===== config.mk =====
export PLATFORM = asap7
export DESIGN_NAME = vram_slot_arbiter_flat
export DESIGN_NICKNAME = d
export VERILOG_FILES = /design/src/rtl/vram_slot_arbiter_if.sv /design/src/rtl/vram_slot_arbiter.sv /design/src/flat_wrapper.sv
export SDC_FILE = /design/constraint.sdc
export NUM_CORES = 1
export LEC_CHECK = 0
export BUFFER_PORTS_ARGS = -buffer_cell BUFx2_ASAP7_75t_R
export CAP_MARGIN = 20
export CORE_ASPECT_RATIO = 0.6
export CORE_MARGIN = 1
export CORE_UTILIZATION = 47
export CORNER = TC
export DETAILED_ROUTE_END_ITERATION = 8
export GPL_ROUTABILITY_DRIVEN = 1
export PLACE_DENSITY = 0.77
export SLEW_MARGIN = 40
export SYNTH_ARGS = -nofsm -noshare
export SYNTH_HDL_FRONTEND = slang
export SYNTH_SLANG_ARGS = --single-unit

===== constraint.sdc =====
# times in ps, capacitances in fF
create_clock -name CLK21M -period 880 [get_ports CLK21M]
set_clock_uncertainty 20 [all_clocks]
set_input_delay 132 -clock CLK21M [delete_from_list [all_inputs] [get_ports CLK21M]]
set_output_delay 132 -clock CLK21M [all_outputs]
set_load 1 [all_outputs]

===== src/rtl/vram_slot_arbiter_if.sv =====
// Signal bundle between the VRAM slot arbiter, its clients, the display fetch
// and the memory-controller request bus.
interface vram_slot_arbiter_if #(
  parameter int NUM_CLIENTS = 4,
  parameter int ADDR_W      = 18,
  parameter int DATA_W      = 32
);
  logic [1:0]               DOTSTATE;
  logic                     disp_req;
  logic [ADDR_W-1:0]        disp_addr;
  logic [NUM_CLIENTS-1:0]   client_req;
  logic [NUM_CLIENTS-1:0]   client_we;
  logic [NUM_CLIENTS*ADDR_W-1:0] client_addr;
  logic [NUM_CLIENTS*DATA_W-1:0] client_wdata;
  logic [NUM_CLIENTS*2-1:0] client_size;
  logic [NUM_CLIENTS-1:0]   client_ack;
  logic [NUM_CLIENTS-1:0]   client_rd_tgl;
  logic [ADDR_W-1:0]        IRAMADR;
  logic                     PRAMWE_N;
  logic [1:0]               PRAM_SIZE;
  logic [DATA_W-1:0]        PRAMDBO;
  logic                     grant_valid;
  logic [2:0]               grant_id;

  modport master (
    output DOTSTATE, disp_req, disp_addr, client_req, client_we, client_addr,
           client_wdata, client_size,
    input  client_ack, client_rd_tgl, IRAMADR, PRAMWE_N, PRAM_SIZE, PRAMDBO,
           grant_valid, grant_id
  );

  modport slave (
    input  DOTSTATE, disp_req, disp_addr, client_req, client_we, client_addr,
           client_wdata, client_size,
    output client_ack, client_rd_tgl, IRAMADR, PRAMWE_N, PRAM_SIZE, PRAMDBO,
           grant_valid, grant_id
  );
endinterface


===== src/rtl/vram_slot_arbiter.sv =====
// N-client VRAM slot arbiter: display first, then strict-priority clients,
// then starvation-promoted and round-robin clients, one grant per dot slot.
module vram_slot_arbiter #(
  parameter int                     NUM_CLIENTS = 4,
  parameter int                     ADDR_W      = 18,
  parameter int                     DATA_W      = 32,
  parameter logic [1:0]             SLOT_PHASE  = 2'b10,
  parameter logic [NUM_CLIENTS-1:0] PRIO_MASK   = NUM_CLIENTS'(1),
  parameter int                     MAX_WAIT    = 3
) (
  input  logic               CLK21M,
  input  logic               RESET,
  vram_slot_arbiter_if.slave bus
);
  localparam logic [3:0] WAIT_SAT = 4'(MAX_WAIT);

  logic                   slot;
  logic [NUM_CLIENTS-1:0] pending;
  logic [NUM_CLIENTS-1:0] grant_vec;
  logic [NUM_CLIENTS-1:0] ack_vec;
  logic [NUM_CLIENTS-1:0] rd_tgl_vec;
  logic [3:0]             wait_cnt [NUM_CLIENTS];
  logic [2:0]             ptr_reg;
  logic                   win_found;
  logic                   win_rr;
  logic [2:0]             win_id;
  logic [ADDR_W-1:0]      sel_addr;
  logic [DATA_W-1:0]      sel_wdata;
  logic [1:0]             sel_size;
  logic                   sel_we;
  logic [ADDR_W-1:0]      iramadr_reg;
  logic                   pramwe_n_reg;
  logic [1:0]             pram_size_reg;
  logic [DATA_W-1:0]      pramdbo_reg;
  logic                   grant_valid_reg;
  logic [2:0]             grant_id_reg;

  assign slot    = (bus.DOTSTATE == SLOT_PHASE);
  assign pending = bus.client_req ^ ack_vec;

  // Loops run downward so the lowest qualifying index is the one left standing.
  always_comb begin
    win_found = 1'b0;
    win_rr    = 1'b0;
    win_id    = 3'd0;
    for (int i = NUM_CLIENTS - 1; i >= 0; i--) begin
      if (pending[i] && PRIO_MASK[i]) begin
        win_found = 1'b1;
        win_id    = 3'(i);
      end
    end
    if (!win_found) begin
      for (int i = NUM_CLIENTS - 1; i >= 0; i--) begin
        if (pending[i] && !PRIO_MASK[i] && wait_cnt[i] == WAIT_SAT) begin
          win_found = 1'b1;
          win_id    = 3'(i);
        end
      end
    end
    // Wrapped candidates (<= pointer) are overridden by any above the pointer.
    if (!win_found) begin
      for (int i = NUM_CLIENTS - 1; i >= 0; i--) begin
        if (pending[i] && !PRIO_MASK[i] && 3'(i) <= ptr_reg) begin
          win_found = 1'b1;
          win_rr    = 1'b1;
          win_id    = 3'(i);
        end
      end
      for (int i = NUM_CLIENTS - 1; i >= 0; i--) begin
        if (pending[i] && !PRIO_MASK[i] && 3'(i) > ptr_reg) begin
          win_found = 1'b1;
          win_rr    = 1'b1;
          win_id    = 3'(i);
        end
      end
    end
  end

  always_comb begin
    sel_addr  = '0;
    sel_wdata = '0;
    sel_size  = 2'b00;
    sel_we    = 1'b0;
    for (int i = 0; i < NUM_CLIENTS; i++) begin
      if (win_id == 3'(i)) begin
        sel_addr  = bus.client_addr[i*ADDR_W +: ADDR_W];
        sel_wdata = bus.client_wdata[i*DATA_W +: DATA_W];
        sel_size  = bus.client_size[i*2 +: 2];
        sel_we    = bus.client_we[i];
      end
    end
  end

  for (genvar gi = 0; gi < NUM_CLIENTS; gi++) begin : g_client
    logic       ack_reg;
    logic       rd_tgl_reg;
    logic [3:0] wait_reg;

    assign grant_vec[gi] = slot && !bus.disp_req && win_found && (win_id == 3'(gi));

    always_ff @(posedge CLK21M or posedge RESET) begin
      if (RESET) begin
        ack_reg    <= 1'b0;
        rd_tgl_reg <= 1'b0;
        wait_reg   <= 4'd0;
      end else begin
        if (grant_vec[gi]) begin
          ack_reg <= ~ack_reg;
          if (!bus.client_we[gi])
            rd_tgl_reg <= ~rd_tgl_reg;
        end
        // Display-owned slots count as lost slots too.
        if (slot && !PRIO_MASK[gi]) begin
          if (grant_vec[gi] || !pending[gi])
            wait_reg <= 4'd0;
          else if (wait_reg != WAIT_SAT)
            wait_reg <= wait_reg + 4'd1;
        end
      end
    end

    assign ack_vec[gi]    = ack_reg;
    assign rd_tgl_vec[gi] = rd_tgl_reg;
    assign wait_cnt[gi]   = wait_reg;
  end

  always_ff @(posedge CLK21M or posedge RESET) begin
    if (RESET) begin
      iramadr_reg     <= '1;
      pramwe_n_reg    <= 1'b1;
      pram_size_reg   <= 2'b01;
      pramdbo_reg     <= '0;
      grant_valid_reg <= 1'b0;
      grant_id_reg    <= 3'd0;
      ptr_reg         <= 3'd0;
    end else begin
      pramwe_n_reg    <= 1'b1;
      grant_valid_reg <= 1'b0;
      if (slot) begin
        if (bus.disp_req) begin
          iramadr_reg   <= bus.disp_addr;
          pram_size_reg <= 2'b10;
        end else if (win_found) begin
          iramadr_reg     <= sel_addr;
          pram_size_reg   <= sel_size;
          pramwe_n_reg    <= ~sel_we;
          grant_valid_reg <= 1'b1;
          grant_id_reg    <= win_id;
          if (sel_we)
            pramdbo_reg <= sel_wdata;
          if (win_rr)
            ptr_reg <= win_id;
        end
      end
    end
  end

  assign bus.client_ack    = ack_vec;
  assign bus.client_rd_tgl = rd_tgl_vec;
  assign bus.IRAMADR       = iramadr_reg;
  assign bus.PRAMWE_N      = pramwe_n_reg;
  assign bus.PRAM_SIZE     = pram_size_reg;
  assign bus.PRAMDBO       = pramdbo_reg;
  assign bus.grant_valid   = grant_valid_reg;
  assign bus.grant_id      = grant_id_reg;
endmodule

===== src/flat_wrapper.sv =====
// flat-port wrapper written by rule: the top's interface ports become plain ports
module vram_slot_arbiter_flat 
#(
  parameter int                     NUM_CLIENTS = 4,
  parameter int                     ADDR_W      = 18,
  parameter int                     DATA_W      = 32,
  parameter logic [1:0]             SLOT_PHASE  = 2'b10,
  parameter logic [NUM_CLIENTS-1:0] PRIO_MASK   = NUM_CLIENTS'(1),
  parameter int                     MAX_WAIT    = 3
)
  (CLK21M, RESET, bus_DOTSTATE, bus_disp_req, bus_disp_addr, bus_client_req, bus_client_we, bus_client_addr, bus_client_wdata, bus_client_size, bus_client_ack, bus_client_rd_tgl, bus_IRAMADR, bus_PRAMWE_N, bus_PRAM_SIZE, bus_PRAMDBO, bus_grant_valid, bus_grant_id);
  vram_slot_arbiter_if #(.NUM_CLIENTS(NUM_CLIENTS), .ADDR_W(ADDR_W), .DATA_W(DATA_W)) bus_i ();
  input  logic CLK21M;
  input  logic RESET;
  input wire logic [$bits(bus_i.DOTSTATE)-1:0] bus_DOTSTATE;
  input wire logic [$bits(bus_i.disp_req)-1:0] bus_disp_req;
  input wire logic [$bits(bus_i.disp_addr)-1:0] bus_disp_addr;
  input wire logic [$bits(bus_i.client_req)-1:0] bus_client_req;
  input wire logic [$bits(bus_i.client_we)-1:0] bus_client_we;
  input wire logic [$bits(bus_i.client_addr)-1:0] bus_client_addr;
  input wire logic [$bits(bus_i.client_wdata)-1:0] bus_client_wdata;
  input wire logic [$bits(bus_i.client_size)-1:0] bus_client_size;
  output wire logic [$bits(bus_i.client_ack)-1:0] bus_client_ack;
  output wire logic [$bits(bus_i.client_rd_tgl)-1:0] bus_client_rd_tgl;
  output wire logic [$bits(bus_i.IRAMADR)-1:0] bus_IRAMADR;
  output wire logic [$bits(bus_i.PRAMWE_N)-1:0] bus_PRAMWE_N;
  output wire logic [$bits(bus_i.PRAM_SIZE)-1:0] bus_PRAM_SIZE;
  output wire logic [$bits(bus_i.PRAMDBO)-1:0] bus_PRAMDBO;
  output wire logic [$bits(bus_i.grant_valid)-1:0] bus_grant_valid;
  output wire logic [$bits(bus_i.grant_id)-1:0] bus_grant_id;
  assign bus_i.DOTSTATE = bus_DOTSTATE;
  assign bus_i.disp_req = bus_disp_req;
  assign bus_i.disp_addr = bus_disp_addr;
  assign bus_i.client_req = bus_client_req;
  assign bus_i.client_we = bus_client_we;
  assign bus_i.client_addr = bus_client_addr;
  assign bus_i.client_wdata = bus_client_wdata;
  assign bus_i.client_size = bus_client_size;
  assign bus_client_ack = bus_i.client_ack;
  assign bus_client_rd_tgl = bus_i.client_rd_tgl;
  assign bus_IRAMADR = bus_i.IRAMADR;
  assign bus_PRAMWE_N = bus_i.PRAMWE_N;
  assign bus_PRAM_SIZE = bus_i.PRAM_SIZE;
  assign bus_PRAMDBO = bus_i.PRAMDBO;
  assign bus_grant_valid = bus_i.grant_valid;
  assign bus_grant_id = bus_i.grant_id;
  vram_slot_arbiter #(.NUM_CLIENTS(NUM_CLIENTS), .ADDR_W(ADDR_W), .DATA_W(DATA_W), .SLOT_PHASE(SLOT_PHASE), .PRIO_MASK(PRIO_MASK), .MAX_WAIT(MAX_WAIT)) u_core (.CLK21M(CLK21M), .RESET(RESET), .bus(bus_i));
endmodule

===== asap7_excerpts/config.mk =====
# From asap7/config.mk (excerpt)
# A value set with ?= is a default, which the design's own settings replace.
export DONT_USE_CELLS          = *x1p*_ASAP7* *xp*_ASAP7*
export DONT_USE_CELLS          += SDF* ICG*
export IO_PLACER_H             ?= M4
export IO_PLACER_V             ?= M5
export PLACE_DENSITY ?= 0.60
export MIN_ROUTING_LAYER       ?= M2
export MIN_CLK_ROUTING_LAYER   ?= M4
export MAX_ROUTING_LAYER       ?= M7

===== asap7_excerpts/tech.lef =====
# From asap7/lef/asap7_tech_1x_201209.lef (excerpt)
LAYER M1
  TYPE ROUTING ;
  DIRECTION VERTICAL ;
  PITCH 0.036 ;
  WIDTH 0.018 ;
END M1
LAYER M2
  TYPE ROUTING ;
  DIRECTION HORIZONTAL ;
  WIDTH 0.018 ;
  PITCH 0.045 0.036 ;
END M2
LAYER M3
  TYPE ROUTING ;
  DIRECTION VERTICAL ;
  PITCH 0.036 ;
  WIDTH 0.018 ;
END M3
LAYER M4
  TYPE ROUTING ;
  DIRECTION HORIZONTAL ;
  PITCH 0.048 ;
  WIDTH 0.024 ;
END M4
LAYER M5
  TYPE ROUTING ;
  DIRECTION VERTICAL ;
  PITCH 0.048 ;
  WIDTH 0.024 ;
END M5
LAYER M6
  TYPE ROUTING ;
  DIRECTION HORIZONTAL ;
  PITCH 0.064 ;
  WIDTH 0.032 ;
END M6
LAYER M7
  TYPE ROUTING ;
  DIRECTION VERTICAL ;
  PITCH 0.064 ;
  WIDTH 0.032 ;
  TYPE ROUTING ;
  DIRECTION VERTICAL ;
END M7
# From asap7/lef/asap7sc7p5t_28_R_1x_220121a.lef (excerpt)
SITE asap7sc7p5t
  CLASS CORE ;
  SIZE 0.054 BY 0.270 ;
END asap7sc7p5t

===== asap7_excerpts/setRC.tcl =====
# From asap7/setRC.tcl (excerpt)
# Resistance in kohm and capacitance in fF, per um of wire. Final timing uses extracted values instead.
set_layer_rc -layer M2 -resistance 4.62311E-02 -capacitance 1.84542E-01
set_layer_rc -layer M3 -resistance 3.63251E-02 -capacitance 1.53955E-01
set_layer_rc -layer M4 -resistance 2.03083E-02 -capacitance 1.89434E-01
set_layer_rc -layer M5 -resistance 1.93005E-02 -capacitance 1.71593E-01
set_layer_rc -layer M6 -resistance 1.18619E-02 -capacitance 1.76146E-01
set_layer_rc -layer M7 -resistance 1.25311E-02 -capacitance 1.47030E-01
set_wire_rc -signal -resistance 3.23151E-02 -capacitance 1.73323E-01
set_wire_rc -clock -resistance 5.13971E-02 -capacitance 1.44549E-01

===== asap7_excerpts/cells.lib =====
/* Parts of the Liberty data used for synthesis and timing (excerpt, values as in the source). It
   holds, for a selection of cell families, the type with the most total area after synthesis of the
   first run. It also covers part of the worst setup path after synthesis of the first run. Delay
   tables are given for some arcs of that path, cut to the rows and columns near its slews and
   loads. All files have the units and conditions of the first. Everything else is left out. */
/* asap7/lib/NLDM/asap7sc7p5t_AO_RVT_TT_nldm_211120.lib.gz */
library (asap7sc7p5t_AO_RVT_TT_nldm_211120) {
  delay_model : table_lookup;
  capacitive_load_unit (1,ff);
  leakage_power_unit : "1pW";
  time_unit : "1ps";
  voltage_unit : "1V";
  nom_temperature : 25;
  nom_voltage : 0.7;
  operating_conditions (PVT_0P7V_25C) {
    process : 1;
    temperature : 25;
    voltage : 0.7;
  }
  lu_table_template (delay_template_7x7_x1) {
    variable_1 : input_net_transition;
    variable_2 : total_output_net_capacitance;
  }
  cell (AO31x2_ASAP7_75t_R) {
    area : 0.23328;
    leakage_power () {
      value : 216.797;
    }
    pin (Y) {
      direction : output;
      function : "(A1 * A2 * A3) + (B)";
      max_capacitance : 92.16;
      timing () {
        related_pin : "A3";
        timing_sense : positive_unate;
        timing_type : combinational;
        cell_fall (delay_template_7x7_x1) {
          index_1 ("20, 40");
          index_2 ("1.44, 2.88");
          values ( \
            "24.3187, 27.3941", \
            "28.8561, 31.9973" \
          );
        }
      }
    }
    pin (A1) {
      direction : input;
      capacitance : 1.10756;
    }
    pin (A2) {
      direction : input;
      capacitance : 1.03094;
    }
    pin (A3) {
      direction : input;
      capacitance : 1.02065;
    }
    pin (B) {
      direction : input;
      capacitance : 0.911775;
    }
  }
}
/* asap7/lib/NLDM/asap7sc7p5t_INVBUF_RVT_TT_nldm_220122.lib.gz */
library (asap7sc7p5t_INVBUF_RVT_TT_nldm_211120) {
  lu_table_template (delay_template_7x7_x1) {
    variable_1 : input_net_transition;
    variable_2 : total_output_net_capacitance;
  }
  cell (BUFx2_ASAP7_75t_R) {
    area : 0.0729;
    leakage_power () {
      value : 136.426;
    }
    pin (Y) {
      direction : output;
      function : "A";
      max_capacitance : 92.16;
    }
    pin (A) {
      direction : input;
      capacitance : 0.534279;
    }
  }
  cell (BUFx3_ASAP7_75t_R) {
    area : 0.08748;
    pin (Y) {
      direction : output;
      function : "A";
      max_capacitance : 92.16;
      timing () {
        related_pin : "A";
        timing_sense : positive_unate;
        timing_type : combinational;
        cell_fall (delay_template_7x7_x1) {
          index_1 ("10, 20");
          index_2 ("1.44, 2.88, 5.76, 11.52, 23.04");
          values ( \
            "18.3329, 20.5664, 24.3236, 30.9962, 43.6936", \
            "22.0225, 24.2364, 27.9728, 34.4761, 47.1618" \
          );
        }
      }
    }
    pin (A) {
      direction : input;
      capacitance : 0.62959;
    }
  }
}
/* asap7/lib/NLDM/asap7sc7p5t_OA_RVT_TT_nldm_211120.lib.gz */
library (asap7sc7p5t_OA_RVT_TT_nldm_211120) {
  lu_table_template (delay_template_7x7_x1) {
    variable_1 : input_net_transition;
    variable_2 : total_output_net_capacitance;
  }
  cell (OA211x2_ASAP7_75t_R) {
    area : 0.11664;
    leakage_power () {
      value : 158.446;
    }
    pin (Y) {
      direction : output;
      function : "(A1 * B * C) + (A2 * B * C)";
      max_capacitance : 92.16;
    }
    pin (A1) {
      direction : input;
      capacitance : 0.488092;
    }
    pin (A2) {
      direction : input;
      capacitance : 0.516908;
    }
    pin (B) {
      direction : input;
      capacitance : 0.393812;
    }
    pin (C) {
      direction : input;
      capacitance : 0.404454;
    }
  }
  cell (OA21x2_ASAP7_75t_R) {
    area : 0.10206;
    pin (Y) {
      direction : output;
      function : "(A1 * B) + (A2 * B)";
      max_capacitance : 92.16;
      timing () {
        related_pin : "A1";
        timing_sense : positive_unate;
        timing_type : combinational;
        cell_fall (delay_template_7x7_x1) {
          index_1 ("20, 40");
          index_2 ("2.88, 5.76");
          values ( \
            "31.1131, 36.8611", \
            "35.7356, 41.5246" \
          );
        }
      }
    }
    pin (A1) {
      direction : input;
      capacitance : 0.554684;
    }
    pin (A2) {
      direction : input;
      capacitance : 0.584891;
    }
    pin (B) {
      direction : input;
      capacitance : 0.572654;
    }
  }
}
/* asap7/lib/NLDM/asap7sc7p5t_SEQ_RVT_TT_nldm_220123.lib */
library (asap7sc7p5t_SEQ_RVT_TT_nldm_220123) {
  cell (DFFASRHQNx1_ASAP7_75t_R) {
    area : 0.37908;
    leakage_power () {
      value : 288.555;
    }
    pin (QN) {
      direction : output;
      function : "IQN";
      max_capacitance : 46.08;
    }
    pin (CLK) {
      direction : input;
      capacitance : 0.462899;
    }
    pin (D) {
      direction : input;
      capacitance : 0.561679;
    }
    pin (RESETN) {
      direction : input;
      capacitance : 0.73979;
    }
    pin (SETN) {
      direction : input;
      capacitance : 1.07945;
    }
    ff (IQN,IQNN) {
      clear : "!SETN";
      clocked_on : "CLK";
      next_state : "!D";
      preset : "!RESETN";
    }
  }
}
/* asap7/lib/NLDM/asap7sc7p5t_SIMPLE_RVT_TT_nldm_211120.lib.gz */
library (asap7sc7p5t_SIMPLE_RVT_TT_nldm_211120) {
  lu_table_template (delay_template_7x7_x1) {
    variable_1 : input_net_transition;
    variable_2 : total_output_net_capacitance;
  }
  cell (AND4x2_ASAP7_75t_R) {
    area : 0.11664;
    pin (Y) {
      direction : output;
      function : "(A * B * C * D)";
      max_capacitance : 92.16;
      timing () {
        related_pin : "C";
        timing_sense : positive_unate;
        timing_type : combinational;
        cell_fall (delay_template_7x7_x1) {
          index_1 ("10, 20");
          index_2 ("2.88, 5.76");
          values ( \
            "22.5934, 27.7368", \
            "26.3151, 31.4759" \
          );
        }
      }
    }
    pin (A) {
      direction : input;
      capacitance : 0.594102;
    }
    pin (B) {
      direction : input;
      capacitance : 0.551155;
    }
    pin (C) {
      direction : input;
      capacitance : 0.548683;
    }
    pin (D) {
      direction : input;
      capacitance : 0.565816;
    }
  }
  cell (OR3x1_ASAP7_75t_R) {
    area : 0.08748;
    pin (Y) {
      direction : output;
      function : "(A) + (B) + (C)";
      max_capacitance : 46.08;
      timing () {
        related_pin : "C";
        timing_sense : positive_unate;
        timing_type : combinational;
        cell_fall (delay_template_7x7_x1) {
          index_1 ("20, 40");
          index_2 ("0.72, 1.44");
          values ( \
            "31.1625, 34.7543", \
            "34.8504, 38.4776" \
          );
        }
      }
    }
    pin (A) {
      direction : input;
      capacitance : 0.591509;
    }
    pin (B) {
      direction : input;
      capacitance : 0.553062;
    }
    pin (C) {
      direction : input;
      capacitance : 0.553348;
    }
  }
}

**Use of the excerpt's cells after synthesis of the first run**

Cells by type:

| cell | number | area (um2) |
|---|---|---|
| DFFASRHQNx1 | 78 | 29.568 |
| OA211x2 | 85 | 9.914 |
| AO31x2 | 33 | 7.698 |
| BUFx2 | 64 | 4.666 |
| OA21x2 | 27 | 2.756 |
| BUFx3 | 15 | 1.312 |
| OR3x1 | 10 | 0.875 |
| AND4x2 | 1 | 0.117 |
| types not in the excerpt (31) | 410 | 42.282 |
| all cells | 723 | 99.188 |

**Cell delays on the worst setup path before layout of the first run**

No wires, ideal clock.

- Kind: input to register
- Arrival at the input port: 132.0 ps

Arcs:

| cell | timing arc | edge in and out | input slew (ps) | fanout | load capacitance (fF) | arc delay (ps) | output arrival (ps) |
|---|---|---|---|---|---|---|---|
| XNOR2x1 | B -> Y | fall -> fall | 0.0 | 3 | 1.56 | 18.4 | 150.4 |
| BUFx3 | A -> Y | fall -> fall | 17.9 | 10 | 5.54 | 26.9 | 177.3 |
| AND4x2 | C -> Y | fall -> fall | 17.1 | 5 | 2.96 | 25.4 | 202.7 |
| AO221x1 | C -> Y | fall -> fall | 14.2 | 4 | 2.67 | 40.3 | 243.0 |
| OA21x2 | A1 -> Y | fall -> fall | 25.0 | 7 | 4.12 | 34.7 | 277.7 |
| OR3x1 | C -> Y | fall -> fall | 20.3 | 1 | 0.63 | 30.8 | 308.5 |
| BUFx3 | A -> Y | fall -> fall | 11.4 | 6 | 5.91 | 25.0 | 333.5 |
| BUFx2 | A -> Y | fall -> fall | 17.8 | 10 | 10.18 | 38.7 | 372.2 |
| AO31x2 | A3 -> Y | fall -> fall | 38.1 | 1 | 1.25 | 28.0 | 400.2 |
| OAI21x1 | B -> Y | fall -> rise | 9.2 | 1 | 0.56 | 7.0 | 407.2 |

- Arrival time: 407.2 ps
- Required time: 831.6 ps
- Path slack: 424.4 ps

==> summary.txt, run 1 <==
Status
  – Outcome: finished, final reports clean

Timing
  – Final worst setup slack: around 280 ps
  – Rel. slew slack: between 40% and 50%
  – Final Hold Vio Count: 0
  – Fmax: about 1700 MHz
  – Unrepaired setup endpoints after global routing: no
  – Fin crit period: between 500 and 600 ps
  – Total Neg Setup Slack: 0 ps
  – Post-route clock period utilization: 67.7%
  – Final setup viols: 0
  – Pins Over Slew Limit: 0
  – Least-Margin Pin Slew: ~180 ps

Final layout
  – Layout cell share with drive strength beyond 1: 52.2%
  – Most frequent cells in the layout: 302 x BUFx2, 85 x OA211x2, 81 x INVx1
  – Final net count: approximately 1300
  – Final Instance Area: approximately 120 um2
  – Area growth syn-to-layout: 26.0%
  – Commonest non-fill, non-tap cell in the layout: BUFx2
  – Largest register FFs: 32
  – N_diodes: 0

Critical path
  – Startpoint class of the critical path: input pin
  – CP max FO: roughly 70
  – Req. time, crit path: roughly 900 ps
  – Crit end category: flip-flop
  – Crit-path most repeated cell: BUFx12
  – Crit path DAT: roughly 620 ps
  – Critical path's slowest cell: BUFx3
  – CP Cell Sequence: BUFx2, XNOR2x1, AND4x2, AO221x2, BUFx3, OA211x2, AO211x2, NAND3x2, BUFx12, BUFx12, OAI21x1
  – Critical path class: in -> reg
  – Critical path's largest stage delay: 74 ps

CTS
  – Total CTS buffers: 9
  – Max clock buf depth: 2
  – Post-cts resize count: 0
  – Clock Latency Late Sink: 64 ps
  – Worst-path clk slew: approximately 23 ps
  – Root buf cell: BUFx4
  – Clk sink count: between 70 and 80
  – H-tree depth: 3
  – CTS Hold Bufs: 0
  – CTS tree: built
  – Post-CTS Setup Bufs: 0

Drt
  – First-pass DRT Iterations: 4
  – Vias per inst: between 7 and 8
  – Final antenna-violating net count: 0
  – DR WL/cell: roughly 2.6 um
  – Via count: approximately 9000
  – Initial drt markers: between 200 and 300
  – DRC viols: 0
  – Routed WL: between 2 and 3 mm

Global routing
  – Remaining global-route overflow: 0
  – Largest net degree at the start of global routing: between 100 and 150
  – Vias in the first global route: 8090
  – Gr usage total: between 10% and 20%
  – First-pass GRT wire length: 4.39 mm

Yosys
  – Top-area cell type share of the netlist area: 29.8%
  – Top cells by area, synth: DFFASRHQNx1 30%, OA211x2 10%, AO31x2 7.8%
  – Yosys warns: 1
  – Avg Synthesized Cell Area: around 0.14 um2
  – Sequential element share of the synthesized area: 29.8%
  – #FFs+latches synth: 78
  – Yosys top cell by area: DFFASRHQNx1
  – Netlist Area Pre-Place: between 90 and 100 um2
  – Cells after synthesis: ~720
  – Synth cell types: 39

Die
  – DIE WIDTH: 20.8 um
  – # rows: just over 40
  – Die Ht: 13.3 um
  – Core Footprint: between 200 and 250 um2
  – Initial cell density of the core: 48.0%
  – IO Pins: around 300
  – Die ar.: approximately 280 um2

Power and ir drop
  – Leakage power: 90.0 nW
  – Peak supply drop: 0.00309 V
  – Power Density: slightly below 8000 nW/um2

Placement
  – Final GP Congestion: 0.573
  – Worst slack at placement: about 230 ps
  – DP Wirelength: roughly 2.2 mm
  – Port bufs: between 300 and 400
  – Cell Area, Placed: ~120 um2

Job
  – Max-cap violation count: 0

Hold path
  – Worst Hold Class: reg -> reg
-- path summary, 6_finish.rpt --
| check | startpoint | endpoint | slack [ps] | depth (start not counted) |
|---|---|---|---|---|
| max reg2reg | u_core.g_client[2].ack_reg | u_core.bus.PRAMDBO[12] | 293 | 10 |
| max in group asynchronous | RESET | u_core.bus.PRAMWE_N | 590 | 3 |
| min | u_core.g_client[3].wait_reg[2] | u_core.g_client[3].wait_reg[2] | 45 | 1 |
| min in group asynchronous | RESET | u_core.g_client[2].rd_tgl_reg | 65 | 2 |
| min reg2reg | u_core.g_client[3].wait_reg[2] | u_core.g_client[3].wait_reg[2] | 45 | 1 |
| max | bus_client_req[2] | u_core.bus.PRAMDBO[12] | 284 | 11 |
-- area by class of cell --
cell class | count | area [um2]
multi-input combinational | 477 | 59.0
fill | 1166 | 81.9
clock buffer | 10 | 1.09
sequential | 78 | 29.6
tie | 79 | 3.46
tap | 82 | 2.39
clock inverter | 4 | 0.292
inverter | 83 | 3.70
timing repair buffer | 320 | 25.5
-- worst max-delay path: cells and delay by family --
kind	cells	cell delay, ps
simple gates	2	84
xor+xnor	1	41
compound gates	4	154
buf+inv	4	169
-- cells by family after synthesis --
logic type / synth area share (%)
AOI/OAI and AO/OA: 48.1
xor gates and xnor gates: 2.31
buffers and inverters: 10.7
DFF: 29.8
other: 0.0882
and+or+nand+nor: 9.07
-- routing by layer --
layer  global-route usage [%]  up-vias  share of wire, %  wire length, um
M7                          0        -                 0                0
M6                          0        0             0.034                1
M5                       4.82        3               6.5              192
M4                       7.00      201                18              519
M3                       19.5      897                39             1140
M2                       31.3     4672                37             1080
M1                          -     3234                 -                -
-- synthesized netlist by cell type --
master,number
AND4x1,6
AO31x2,33
AO221x1,22
OR3x1,10
AO22x1,5
AND5x1,2
OA31x2,3
INVx1,82
AOI211x1,33
OR2x2,5
NAND2x1,2
BUFx2,64
INVx4,1
AO32x1,4
AND3x1,23
OA21x2,27
BUFx6f,1
OR5x1,4
AND4x2,1
AOI21x1,32
BUFx3,15
BUFx12f,3
NAND2x2,1
OR4x1,3
XOR2x2,2
XNOR2x1,3
TIEHIx1,1
AO21x1,72
OAI22x1,1
XNOR2x2,9
AND2x2,30
OAI21x1,35
AO211x2,1
TIELOx1,1
NAND3x2,1
DFFASRHQNx1,78
OA211x2,85
NOR2x1,8
OA22x2,14
-- through the flow --
| stage | power [mW] | hold WS (ps) | utilization (%) | std cells |
|---|---|---|---|---|
| after floorplan | 0.790 | 41.1 | - | 800 |
| after global placement | 0.868 | 44.6 | 58.5 | 1110 |
| after detailed placement | 0.886 | 45.0 | 59.2 | 1116 |
| after CTS | 0.947 | 44.3 | 59.9 | 1130 |
| after global routing | 1.01 | 46.0 | 60.4 | 1133 |
| final | 0.972 | 45.3 | 60.4 | 1133 |
-- power breakdown --
group,internal [mW],total (mW),switching (mW)
clock network,0.0241,0.0608,0.0367
logic,0.322,0.707,0.385
registers,0.167,0.204,0.0379
Note: power is estimated with default switching activity, not from simulation.
==> run 2, diff against run 1 <==
- clock period: 880 -> 600 ps (I/O delays scaled with it)
==> run 2 against run 1 <==
  * Total power increased by 47%
  * Clock-buffer cell count unchanged
  * Via count increased by 0.17%
  * Clock power increased by 53%
==> summary.txt, run 2 (same netlist as run 1, synthesis figures left out) <==
Status
  – Outcome: finished, final reports clean

Final layout
  – Most frequent cells in the layout: 302 x BUFx2, 85 x OA211x2, 81 x INVx1
  – N_diodes: 0 (unchanged)
  – Commonest non-fill, non-tap cell in the layout: BUFx2
  – Area growth syn-to-layout: 26.3%
  – Multi-input logic area: 59.0 um2 (unchanged)
  – Layout cell share with drive strength beyond 1: 52.6% (+0.32 points)
  – Fillers: 1078 (-7.5%)
  – Largest register FFs: 32 (unchanged)
  – Final net count: 1292 (+0.39%)
  – FF/Latch Area: 29.6 um2 (unchanged)

Timing
  – Rel. slew slack: 50.6% (+7.8 points)
  – Total Neg Setup Slack: 0 ps (unchanged)
  – Pins Over Slew Limit: 0 (unchanged)
  – Post-route clock period utilization: about 87%
  – Least-Margin Pin Slew: 158 ps (-25.0 ps)
  – Final setup viols: 0 (unchanged)
  – Final Hold Vio Count: 0 (unchanged)
  – Unrepaired setup endpoints after global routing: no
  – Fin crit period: approximately 520 ps
  – Fmax: between 1500 and 2000 MHz

Placement
  – DP Wirelength: 2.21 mm (about the same)
  – Port bufs: 302 (unchanged)
  – Final GP Congestion: 0.574 (+0.30%)

CTS
  – Root buf cell: BUFx4
  – Post-cts resize count: 0 (unchanged)
  – Total CTS buffers: 9 (unchanged)
  – Post-CTS Setup Bufs: 0 (unchanged)
  – Worst-path clk slew: 27 ps (+3 ps)
  – Max clock buf depth: 2 (unchanged)
  – H-tree depth: 3 (unchanged)
  – Clock Latency Late Sink: 66 ps (+2 ps)
  – CTS Hold Bufs: 0 (unchanged)
  – CTS tree: built
  – Clk sink count: 78 (unchanged)

Global routing
  – First-pass GRT wire length: 4.38 mm (-0.25%)
  – Largest net degree at the start of global routing: 91 (-14%)
  – Gr usage total: 12.6% (+0.067 points)
  – Remaining global-route overflow: 0 (unchanged)
  – Vias in the first global route: 7928 (-2.0%)

Critical path
  – Crit path DAT: 546 ps (-76 ps)
  – Buffer and inverter count on the worst path: 3 (-1)
  – Critical path's largest stage delay: 75 ps (about the same)
  – CP Cell Sequence: XOR2x2, OR3x1, OA211x2, OAI21x1, BUFx6f, BUFx24, BUFx24, AOI211x1, AO21x1, OAI21x1
  – Critical path class: reg -> reg
  – CP max FO: 47 (-31%)
  – Startpoint class of the critical path: flip-flop
  – Crit-path leading delay family: compound AO/OA/AOI/OAI gates
  – Crit end category: flip-flop
  – Critical path's slowest cell: DFFASRHQNx1
  – Req. time, crit path: 626 ps (-280 ps)

Die
  – Initial cell density of the core: 48.0% (unchanged)
  – Die Ht: 13.3 um (unchanged)
  – Core Footprint: 207 um2 (unchanged)
  – # rows: 41 (unchanged)
  – IO Pins: 304 (unchanged)
  – DIE WIDTH: 20.8 um (unchanged)
  – Die ar.: 275 um2 (unchanged)

Power and ir drop
  – Leakage power: 89.6 nW (-0.43%)
  – Tot Pwr: 1.43 mW (+47%)
  – Power Density: 11400 nW/um2 (+46%)
  – Peak supply drop: 0.00435 V (+41%)

Job
  – Max-cap violation count: 0 (unchanged)

Drt
  – Final antenna-violating net count: 0 (unchanged)
  – Vias per inst: 7.91 (-0.45%)
  – DR WL/cell: 2.58 um (-0.51%)
  – Initial drt markers: 336 (+21%)
  – DRC viols: 0 (unchanged)
  – Via count: 9022 (+0.17%)
  – First-pass DRT Iterations: 4 (unchanged)
  – Routed WL: 2.94 mm (+0.10%)

Hold path
  – Worst Hold Class: in -> async
run 2: worst paths after layout:
kind	from	endpoint	slack, ps	cells past startpoint
worst max-delay path	u_core.g_client[1].ack_reg	u_core.bus.PRAMDBO[3]	80	10
worst min-delay path	RESET	u_core.g_client[3].wait_reg[0]	7	2
worst max register to register	u_core.g_client[1].ack_reg	u_core.bus.PRAMDBO[3]	80	10
worst min register to register	u_core.g_client[3].wait_reg[2]	u_core.g_client[3].wait_reg[2]	46	1
max in group asynchronous	RESET	u_core.bus.PRAMWE_N	441	4
min in group CLK21M	bus_client_addr[47]	u_core.bus.IRAMADR[11]	38	3
run 2: metrics by stage:
step | std cells | cell area (um2) | setup WS [ps] | hold WS (ps) | utilization (%)
6_report | 1140 | 125 | 80.1 | 7.28 | 60.6
5_1_grt | 1140 | 125 | 75.3 | 1.99 | 60.6
4_1_cts | 1135 | 123 | 115 | 30.8 | 59.7
3_5_place_dp | 1119 | 122 | 81.2 | 45.3 | 58.9
3_3_place_gp | 1119 | 122 | 85.5 | 45.6 | 58.9
2_1_floorplan | 800 | 103 | 159 | 41.1 | -
run 2: routing by layer:
layer  GRT usage (%)  wire length [um]
M4              6.16               492
M3              18.4              1090
M7                 0                 0
M6             0.311                 7
M2              32.4              1120
M5              6.03               229
run 2: layout make-up:
class	instances	area share, %
clock buffer	10	0.873
clock inverter	6	0.349
inverter	83	2.96
multi-input combinational	477	47.1
sequential	78	23.6
tap	82	1.91
tie	79	2.76
timing repair buffer	325	20.5
run 2: where the power goes:
group          internal [mW]  total [mW]  switching [mW]
Clock                 0.0366      0.0933          0.0567
Sequential             0.244       0.298          0.0542
Combinational          0.469        1.03           0.565
Total                  0.750        1.43           0.676
==> run 3, diff against run 2 <==
- CORE_ASPECT_RATIO: 0.6 -> not set
==> run 3 against run 2 <==
  * Fmax is 2.3% higher
  * Routed wire length rose by 1.3%
  * Via count fell by 0.72%
  * Critical path depth shrank 2
  * Hold slack gained 5.9 ps
  * Clock-buffer cell count is 2 higher
  * Final cell count is 1.6% higher
  * Setup slack better by 12 ps
  * Sequential share of layout area increased by 0.11 points
  * Largest cell class unchanged
==> summary.txt, run 3 (same netlist as run 1, synthesis figures left out) <==
Timing
  – Final setup viols: 0 (unchanged)
  – Fmax: 1970 MHz (+2.3%)
  – Fin crit period: 508 ps (-11.9 ps)
  – Least-Margin Pin Slew: 180 ps (+22.2 ps)
  – Unrepaired setup endpoints after global routing: no
  – Post-route clock period utilization: 84.7% (-2.0 points)
  – Rel. slew slack: 43.7% (-6.9 points)
  – Pins Over Slew Limit: 0 (unchanged)
  – Final Hold Vio Count: 0 (unchanged)
  – Worst hold margin: 13.2 ps (+5.92 ps)
  – Total Neg Setup Slack: 0 ps (unchanged)

Placement
  – DP Wirelength: 2.20 mm (-0.15%)
  – Port bufs: 302 (unchanged)
  – Cell Area, Placed: 123 um2 (+0.72%)
  – Dpl cells: 1141 (+2.0%)
  – Final GP Congestion: 0.619 (+7.8%)

Drt
  – Initial drt markers: 260 (-23%)
  – Routed WL: 2.98 mm (+1.3%)
  – Vias per inst: 7.73 (-2.3%)
  – First-pass DRT Iterations: 4 (unchanged)
  – Final antenna-violating net count: 0 (unchanged)
  – Via count: 8957 (-0.72%)
  – DR WL/cell: 2.57 um (-0.25%)
  – DRC viols: 0 (unchanged)

Hold path
  – Worst Hold Class: in -> async

Status
  – Outcome: finished, final reports clean

Die
  – Core Footprint: 207 um2 (+0.13%)
  – Initial cell density of the core: 47.9% (-0.061 points)
  – IO Pins: 304 (unchanged)
  – Die Ht: 16.5 um (+25%)
  – Die ar.: 273 um2 (-0.69%)
  – DIE WIDTH: 16.5 um (-20%)
  – # rows: 53 (+29%)

Final layout
  – Layout cell share with drive strength beyond 1: 52.3% (-0.27 points)
  – Fillers: 1152 (+6.9%)
  – N_diodes: 0 (unchanged)
  – Count of non-filler cells in the finished layout: 1158 (+1.6%)
  – Final Instance Area: 125 um2 (-0.45%)
  – Commonest non-fill, non-tap cell in the layout: BUFx2
  – Largest register FFs: 32 (unchanged)
  – Most frequent cells in the layout: 304 x BUFx2, 85 x OA211x2, 81 x INVx1
  – Area growth syn-to-layout: 25.7%
  – Final net count: 1286 (-0.46%)

CTS
  – Post-CTS Setup Bufs: 0 (unchanged)
  – Worst-path clk slew: 25 ps (-2 ps)
  – Clk sink count: 78 (unchanged)
  – Total CTS buffers: 9 (unchanged)
  – Max clock buf depth: 2 (unchanged)
  – Root buf cell: BUFx4
  – H-tree depth: 3 (unchanged)
  – Post-cts resize count: 0 (unchanged)
  – CTS tree: built
  – Clock Latency Late Sink: 66 ps (about the same)
  – CTS Hold Bufs: 0 (unchanged)

Global routing
  – Vias in the first global route: 8288 (+4.5%)
  – Remaining global-route overflow: 0 (unchanged)
  – First-pass GRT wire length: 4.38 mm (about the same)
  – Largest net degree at the start of global routing: 83 (-8.8%)
  – Gr usage total: 12.8% (+0.27 points)

Critical path
  – CP max FO: 32 (-32%)
  – Worst r2r path cells: 8 (-2)
  – Crit end category: flip-flop
  – Startpoint class of the critical path: flip-flop
  – Req. time, crit path: 637 ps (+11 ps)
  – Critical path class: reg -> reg
  – Crit path DAT: 545 ps (about the same)

Power and ir drop
  – Peak supply drop: 0.00621 V (+43%)
  – Leakage power: 87.0 nW (-2.8%)
  – Power Density: 11200 nW/um2 (-1.9%)
  – Tot Pwr: 1.39 mW (-2.4%)

Job
  – Max-cap violation count: 0 (unchanged)
==> run 3: cell types whose count changed in the layout (fill, tap and decap cells not counted), moves of 2 or more <==
cell | previous run | this run
BUFx2 | 302 | 304
BUFx24 | 3 | 0
BUFx3 | 16 | 12
INVx3 | 7 | 2
INVx4 | 1 | 3
==> run 3: path summary, 6_finish.rpt <==
kind	from	slack, ps	to
max	u_core.g_client[2].ack_reg	92	u_core.bus.PRAMDBO[8]
min	RESET	13	u_core.bus.PRAMDBO[8]
max reg2reg	u_core.g_client[2].ack_reg	92	u_core.bus.PRAMDBO[8]
min reg2reg	u_core.g_client[3].wait_reg[2]	46	u_core.g_client[3].wait_reg[2]
max in group asynchronous	RESET	401	u_core.bus.PRAMDBO[16]
min in group CLK21M	bus_client_addr[35]	36	u_core.bus.IRAMADR[17]
==> run 3: power by group <==
| part | switching (mW) | internal (mW) |
|---|---|---|
| Sequential | 0.0523 | 0.244 |
| Combinational | 0.566 | 0.431 |
| Clock | 0.0581 | 0.0407 |
| Total | 0.676 | 0.715 |
==> run 3: per-layer routing <==
metal / global-route usage, % / wire (um) / up-vias / part of all wire (%)
M2: 29.7 / 963 / 4626 / 32
M1: - / - / 3236 / -
M6: 0 / 0 / 0 / 0
M5: 6.97 / 288 / 0 / 9.7
M4: 3.91 / 456 / 239 / 15
M7: 0 / 0 / - / 0
M3: 23.0 / 1270 / 856 / 43
==> run 3: worst max-delay path, stage by stage, from the launching register on <==
cell,delay (ps)
DFFASRHQNx1,72
XNOR2x1,49
AND4x2,54
AO221x2,62
OA21x2,65
OR3x1,38
BUFx3,62
AO31x2,37
OAI21x1,12
==> run 3: layout make-up <==
type	instances	area [um2]	area share, %
Tie cell	79	3.46	2.77
Clock buffer	12	1.27	1.02
Multi-Input combinational cell	477	59.0	47.3
Timing Repair Buffer	319	24.3	19.5
Clock inverter	4	0.365	0.292
Sequential cell	78	29.6	23.7
Inverter	83	3.70	2.97
Tap cell	106	3.09	2.48
==> run 3: per-stage QoR <==
stage / utilization [%] / worst slack (ps)
after floorplan: - / 159
after global placement: 59.0 / 73.0
after detailed placement: 59.3 / 68.9
after CTS: 60.0 / 105
after global routing: 60.2 / 80.8
final: 60.2 / 92.0
